==> src/rtl/bf8b_pkg.sv <==
// rtl/bf8b_pkg.sv - shared types and defaults for the eightbit memory/loader slice
//
// Purpose: default bus widths, loader FSM state type and bus word typedefs
// used by bf8b_mem_loader and bf8b_ram_sp.
// Ports: none (package).
package bf8b_pkg;

  localparam int DEFAULT_ADDR_W = 8;
  localparam int DEFAULT_DATA_W = 8;

  typedef enum logic {
    LOAD = 1'b0,
    RUN  = 1'b1
  } ld_state_t;

  typedef logic [DEFAULT_ADDR_W-1:0] addr_t;
  typedef logic [DEFAULT_DATA_W-1:0] data_t;

endpackage

==> src/rtl/bf8b_ram_sp.sv <==
// rtl/bf8b_ram_sp.sv - single-port write-first RAM with one-cycle registered read
//
// Purpose: storage array for the eightbit core. A write also returns the
// written word on the read port at the same edge (write-first). The array
// and the read register are not reset.
// Ports:
//   clk    in   clock, all state on posedge
//   we     in   write enable
//   addr   in   word address
//   wdata  in   write data
//   rdata  out  registered read data (1-cycle latency)
module bf8b_ram_sp #(
  parameter int ADDR_W = 8,
  parameter int DATA_W = 8
) (
  input  logic              clk,
  input  logic              we,
  input  logic [ADDR_W-1:0] addr,
  input  logic [DATA_W-1:0] wdata,
  output logic [DATA_W-1:0] rdata
);

  localparam int DEPTH = 2 ** ADDR_W;

  logic [DATA_W-1:0] mem [DEPTH];
  logic [DATA_W-1:0] rdata_d;
  logic [DATA_W-1:0] rdata_q;

  always_comb begin
    rdata_d = mem[addr];
    if (we) begin
      rdata_d = wdata;
    end
  end

  always_ff @(posedge clk) begin
    if (we) begin
      mem[addr] <= wdata;
    end
    rdata_q <= rdata_d;
  end

  assign rdata = rdata_q;

endmodule

==> src/rtl/bf8b_mem_loader.sv <==
// rtl/bf8b_mem_loader.sv - program/data RAM with byte-stream boot loader for the eightbit core
//
// Purpose: serves the core's addr/data/we bus from a synchronous RAM. After
// reset (or an ld_start pulse while running) the core is held off and the RAM
// is filled from address 0 by a ready/valid byte stream; the core is released
// after the last byte or after the top address has been written.
// Ports:
//   clk         in   clock, all state on posedge
//   rst         in   asynchronous active-high reset
//   addr        in   core address
//   data_in     in   core write data
//   data_out    out  read data to core, 1-cycle latency, 0 while loading
//   we          in   core write enable
//   ld_valid    in   loader byte valid
//   ld_ready    out  loader can accept a byte
//   ld_data     in   loader byte
//   ld_last     in   final loader byte marker
//   ld_start    in   pulse while running to re-enter loading
//   cpu_hold    out  core must stall while high
//   load_count  out  bytes written by the most recent load
module bf8b_mem_loader
  import bf8b_pkg::*;
#(
  parameter int ADDR_W = DEFAULT_ADDR_W,
  parameter int DATA_W = DEFAULT_DATA_W
) (
  input  logic              clk,
  input  logic              rst,
  input  logic [ADDR_W-1:0] addr,
  input  logic [DATA_W-1:0] data_in,
  output logic [DATA_W-1:0] data_out,
  input  logic              we,
  input  logic              ld_valid,
  output logic              ld_ready,
  input  logic [DATA_W-1:0] ld_data,
  input  logic              ld_last,
  input  logic              ld_start,
  output logic              cpu_hold,
  output logic [ADDR_W:0]   load_count
);

  localparam logic [ADDR_W-1:0] PTR_MAX = {ADDR_W{1'b1}};

  ld_state_t         state_d, state_q;
  logic [ADDR_W-1:0] load_ptr_d, load_ptr_q;
  logic [ADDR_W:0]   load_count_d, load_count_q;
  logic              ld_ready_d, ld_ready_q;
  logic              cpu_hold_d, cpu_hold_q;
  logic              out_en_d, out_en_q;

  logic              ram_we;
  logic [ADDR_W-1:0] ram_addr;
  logic [DATA_W-1:0] ram_wdata;
  logic [DATA_W-1:0] ram_rdata;

  always_comb begin
    state_d      = state_q;
    load_ptr_d   = load_ptr_q;
    load_count_d = load_count_q;
    ram_we       = 1'b0;
    ram_addr     = addr;
    ram_wdata    = data_in;

    case (state_q)
      LOAD: begin
        // The loader owns the RAM port; core we/addr are ignored.
        ram_addr  = load_ptr_q;
        ram_wdata = ld_data;
        if (ld_valid && ld_ready_q) begin
          ram_we       = 1'b1;
          load_ptr_d   = load_ptr_q + ADDR_W'(1);
          load_count_d = {1'b0, load_ptr_q} + (ADDR_W+1)'(1);
          // Writing the top address ends the load even without ld_last, so
          // the pointer never wraps back over already loaded bytes.
          if (ld_last || (load_ptr_q == PTR_MAX)) begin
            state_d = RUN;
          end
        end
      end
      RUN: begin
        // A core write in the ld_start cycle still commits.
        ram_we = we;
        if (ld_start) begin
          state_d      = LOAD;
          load_ptr_d   = '0;
          load_count_d = '0;
        end
      end
      default: begin
        state_d = LOAD;
      end
    endcase

    // ld_ready drops on the accepting edge so no byte is offered to a RUN
    // state; cpu_hold rises with entry to LOAD but falls one clock after
    // exit, giving the core a clean cycle before it is released.
    ld_ready_d = (state_d == LOAD);
    cpu_hold_d = (state_d == LOAD) || (state_q == LOAD);
    // Read data is only forwarded for core accesses in steady RUN.
    out_en_d   = (state_q == RUN) && !ld_start;
  end

  always_ff @(posedge clk or posedge rst) begin
    if (rst) begin
      state_q      <= LOAD;
      load_ptr_q   <= '0;
      load_count_q <= '0;
      ld_ready_q   <= 1'b1;
      cpu_hold_q   <= 1'b1;
      out_en_q     <= 1'b0;
    end else begin
      state_q      <= state_d;
      load_ptr_q   <= load_ptr_d;
      load_count_q <= load_count_d;
      ld_ready_q   <= ld_ready_d;
      cpu_hold_q   <= cpu_hold_d;
      out_en_q     <= out_en_d;
    end
  end

  bf8b_ram_sp #(
    .ADDR_W (ADDR_W),
    .DATA_W (DATA_W)
  ) u_ram (
    .clk   (clk),
    .we    (ram_we),
    .addr  (ram_addr),
    .wdata (ram_wdata),
    .rdata (ram_rdata)
  );

  assign data_out   = out_en_q ? ram_rdata : '0;
  assign ld_ready   = ld_ready_q;
  assign cpu_hold   = cpu_hold_q;
  assign load_count = load_count_q;

endmodule
==> config.mk <==
export PLATFORM = asap7
export DESIGN_NAME = bf8b_mem_loader
export DESIGN_NICKNAME = d
export VERILOG_FILES = /design/src/rtl/bf8b_pkg.sv /design/src/rtl/bf8b_ram_sp.sv /design/src/rtl/bf8b_mem_loader.sv
export SDC_FILE = /design/constraint.sdc
export NUM_CORES = 2
export LEC_CHECK = 0
export BUFFER_PORTS_ARGS = -buffer_cell BUFx2_ASAP7_75t_R
export CAP_MARGIN = 15
export CORE_MARGIN = 2
export CORE_UTILIZATION = 55
export CORNER = BC
export DETAILED_ROUTE_END_ITERATION = 10
export HOLD_SLACK_MARGIN = 5.0
export PLACE_DENSITY_LB_ADDON = 0.12
export SYNTH_ARGS = -nofsm -noshare
export SYNTH_HDL_FRONTEND = slang
export SYNTH_HIERARCHICAL = 1
export SYNTH_MINIMUM_KEEP_SIZE = 0
export SYNTH_SLANG_ARGS = --single-unit
==> constraint.sdc <==
# times in ps, capacitances in fF
create_clock -name clk -period 340 [get_ports clk]
set_input_delay 68 -clock clk [delete_from_list [all_inputs] [get_ports clk]]
set_output_delay 68 -clock clk [all_outputs]
set_load 3 [all_outputs]
# Word-level counts from Yosys, hierarchy flattened
# Memory sizes are Yosys's and may differ from the RTL's. A register that Yosys moved wholly into a read port is not among the register bits.
# Cells that the tools add are included.
# W data, S select, Z words.
[word_totals]
wordCells = 37
memories = 1
in_bits = 30
regBits = 21
out_inout_bits = 19
ramBits = 2048
[mem_list]
columns = ["memory", "words", "word_bits", "rd", "rd_ports_with_merged_regs", "write_ports", "line_no", "source"]
rows = [
  ["u_ram.mem", 256, 8, 1, 1, 1, "bf8b_ram_sp.sv:25", "logic [DATA_W-1:0] mem [DEPTH];"],
]
[op_classes]
addsub = 2
bitwise = 2
n_reduce_logical = 6
n_eq_ne = 3
muxes = 17
[op_table]
columns = ["operator", "n"]
rows = [
  ["$mux W8", 5],
  ["$mux W9", 2],
  ["$pmux W9 S2", 1],
  ["$pmux W8 S2", 1],
  ["$add A8 B1 Y9 const B", 1],
  ["$add A8 B1 Y8 const B", 1],
  ["$eq A8 B8 Y1 const B", 1],
  ["$mux W1", 6],
  ["$ne A2 B2 Y1 const B", 2],
  ["$pmux W1 S2", 2],
  ["$logic_and A1 B1 Y1", 2],
  ["$logic_or A1 B1 Y1", 2],
  ["$not A1 Y1", 2],
  ["$reduce_and A2 Y1", 1],
  ["$logic_not A1 Y1", 1],
]

# Logic depth before layout (Yosys ltp)
[logic_depth]
depth_word = 7
mapped_depth = 15
mapped_depth_nobuf = 9

# Cells and area by module
# Netlist, hierarchy kept.
[by_module_without_submodules]
columns = ["module", "area_per_inst_um2", "cells_each", "seq_area_each_um2", "instances"]
rows = [
  ["bf8b_ram_sp", 1392.900, 10997, 599.530, 1],
  ["bf8b_mem_loader", 13.778, 116, 4.928, 1],
]

# Worst setup path before layout
# Ideal clock, no wire load.
[synth_timing]
kind = "register to output"
startpoint = "register with a tool-made name"
endpoint = "output port data_out[6]"
path_slack_ps = 0.6
n_path_buf = 4
required_time_ps = 272.0
stages_incl_launch_ff = 13
t_arrival_ps = 271.4
cell_sequence = "DFFHQNx1 > BUFx6f > INVx2 > BUFx6f > BUFx3 > BUFx2 > OA211x2 > AOI211x1 > OA21x2 > OR5x1 > OA211x2 > OA221x2 > AND2x2"
[synth_lines]
columns = ["item", "line_no", "source"]
rows = [
  ["to (decl)", "bf8b_mem_loader.sv:31", "output logic [DATA_W-1:0] data_out,"],
]

==> impl_metrics.toml <==
[power]
ir_drop_v = 0.0106
power.leakage_nw = 1020
total_power_mw = 32.5
powerDensity_mw_per_mm2 = 21600

[sta]
fmax_ghz = 1.94
fin_worst_skew_ps = 12.9
hold_viol = 0
worst_pin_slew_ps = 144
fin_hold_ws_ps = 26.2
timing.final.crit_share_pct = 152
fin_crit_ps = 517
maxSlewHeadroom_pct = 55.0
setup_slack_ps = -177
setup_tns_ps = -1381
slew_viol_final = 0
rsz0062_at_grt = "yes"
setup_viol = 8

[grt]
grt_pass1_wl_um = 52600
grt_remaining_overflow = 0
track_usage_pct = 14.1
grt_pass1_vias = 85200
grt_max_degree = 64

[synth]
synthTopCellsByArea = "DFFHQNx1 43%, AO21x1 16%, NOR2x1 12%, BUFx2 5.1%, OA211x2 4.8%"
synth_top_area_share_pct = 42.6
yosysTopAreaCell = "DFFHQNx1"
synth_flop_cell = "DFFHQNx1"
synth.distinct_cells = 43
syn_avg_cell_area_um2 = 0.127
ys_warn_count = 33
synth_most_common_cell = "AO21x1"
seq_area_frac_synth_pct = 43.0
async_flop_share_pct = 0.628
synth_area_mm2 = 0.00141
ys_ff_latch = 2069
synth_cells = 11100
synthTopCellsByCount = "2,649 x AO21x1, 2,056 x DFFHQNx1, 1,980 x NOR2x1"

[final_layout]
utilization_pct = 59.3
n_antenna_cell = 0
nNetsFinal = 11100
drive_gt1_share_pct = 24.7
areaGrowthSynthToFinish_pct = 6.81

[clocking]
cts_tree = "built"
clock-sinks = 2069
insertion_delay_ps = 88
path_clk_slew_ps = 16
cts_buffer_depth = 3
clockRootBuffer = "BUFx16f"
cts_made_buffers = 105
htreeDepth = 3

[worst_setup_path]
critPathCapture = "data_out[4]"
path_cells = "BUFx12f -> BUFx12f -> BUFx10 -> OR2x2 -> OA211x2 -> AOI211x1 -> OA33x2 -> AOI211x1 -> AOI211x1 -> OR3x1 -> OA31x2 -> AND2x2 -> BUFx6f"
path_max_fanout = 27
cp-start-kind = "flop"
slowest_stage = "DFFHQNx3"
max_stage_delay_ps = 55
timing.rr.start = "state_q$_DFF_PP0_"
worstPathArrival_ps = 449
crit_type = "reg -> out"
crit_required_ps = 272
cpMostUsedCell = "AOI211x1"
endpoint_kind = "output port"
reg2reg_setup_slack_ps = 0.5
reg2reg_depth = 8
r2r_end = "u_ram/mem[227][0]$_DFFE_PP_"

[route]
drc = 0
drt_iter0_markers = 2350
first_pass_iters = 5
finalWirelength_um = 36600
avgRoutedWirePerCell_um = 3.13
routed-via-count = 99500
final_antenna_net_count = 0
viasPerCell = 8.51

[hold_path]
hold_path_class = "in -> reg"

[place]
hpwl_um = 24800
post-place-ws_ps = -79.8
io_buffers = 48
place_congestion = 0.617

[floorplan]
dieArea_mm2 = 0.00298
start_util_pct = 55.5
floorplan.die.height_um = 54.6
die_w_um = 54.6
row_count = 186
io_pins = 49
core_mm2 = 0.00254

[status]
violations = "setup timing"
status = "complete, but fails checks"

[flow_run]
max_cap_viol_count = 0
[cell type report]
class                           instances  area (um2)
Clock buffer                          172        57.7
Tie cell                               13       0.569
Multi-Input combinational cell       7573         707
Sequential cell                      2069         605
Timing Repair Buffer                  863        94.7
Tap cell                              560        16.3
Clock inverter                         23        2.76
Inverter                              427        18.9
Fill cell                           12700        1030
[metal layers]
layer / vias up / wire [um] / part of all wire, % / track usage (%)
M5: 14 / 763 / 2.1 / 2.11
M2: 55500 / 13700 / 38 / 34.2
M6: 0 / 10 / 0.027 / 0.0371
M4: 484 / 4260 / 12 / 2.93
M7: - / 0 / 0 / 0
M1: 37000 / - / - / -
M3: 6476 / 17800 / 49 / 29.3
[state kept, by name, summed over array words and instances, names as in the netlist, named ones only]
name        count
cpu_hold        1
ld_ready        1
load_count      2
load_ptr_q      7
out_en_q        1
state_q         1
u_ram/mem    2048
[worst min-delay path by stage]
stage | start | to | slack [ps] | cells past startpoint
final | addr[0] | flop | 26 | 3
after global routing | addr[0] | flop | 17 | 3
after CTS | addr[4] | flop | 6 | 3
after detailed placement | u_ram/mem[14][4]$_DFFE_PP_ | u_ram/mem[14][4]$_DFFE_PP_ | 36 | 1
after global placement | u_ram/mem[14][4]$_DFFE_PP_ | u_ram/mem[14][4]$_DFFE_PP_ | 35 | 1
after floorplan | u_ram/mem[14][4]$_DFFE_PP_ | u_ram/mem[14][4]$_DFFE_PP_ | 34 | 1
[power breakdown]
group	leakage [nW]	total [mW]	switching (mW)	internal, mW
Combinational	693	12.1	6.06	6.08
Sequential	263	11.9	0.774	11.1
Clock	60.5	8.46	3.38	5.08
Total	1020	32.5	10.2	22.3
[through the flow]
| step | cells | cell area (um2) |
|---|---|---|
| floorplan | 11100 | 1410 |
| global placement | 11500 | 1430 |
| detailed placement | 11500 | 1430 |
| CTS | 11700 | 1500 |
| global route | 11700 | 1500 |
| finish | 11700 | 1500 |
[worst max-delay path, delay by kind of cell (launching register included)]
family,cells,cell delay [ps]
AOI/OAI and AO/OA,6,133
buffers and inverters,4,74
DFF,1,55
and+or+nand+nor,3,68
[logic make-up after synthesis]
kind of cell	share of synthesized area (%)
flip-flops	43.0
XOR/XNOR	0.0114
AND/OR/NAND/NOR	23.7
buffers and inverters	6.82
other	0.00311
AO/OA/AOI/OAI	26.5
[cells in the final DEF, fill, tap and decap left out, drive strengths merged, types with 2 or more instances in the layout]
cell	n
AND2	647
AND3	165
AND4	10
AO21	2650
AO211	2
AO22	4
AO221	44
AO32	6
AO33	22
AOI21	73
AOI211	112
AOI22	2
BUF	1035
CKINVDC	2
DFFASRHQN	13
DFFHQN	2056
INV	448
NAND2	620
NOR2	1980
OA21	146
OA211	584
OA22	2
OA221	5
OA222	5
OA31	2
OA33	28
OAI21	63
OAI22	27
OR2	211
OR3	105
OR4	46
OR5	8
TIEHI	13
[timing repair]
| item | 4_1_cts | 5_1_grt |
|---|---|---|
| gates resized for setup | 50 | 67 |
| endpoints found under the setup margin | 20 | 87 |
| cloned | 1 | 8 |
| endpoints found under the hold margin | 27 | 0 |
| setup buffers | 7 | 18 |
| hold buffers | 17 | 0 |
| pin swaps | 4 | 14 |
Note: power is estimated with default switching activity, not from simulation.
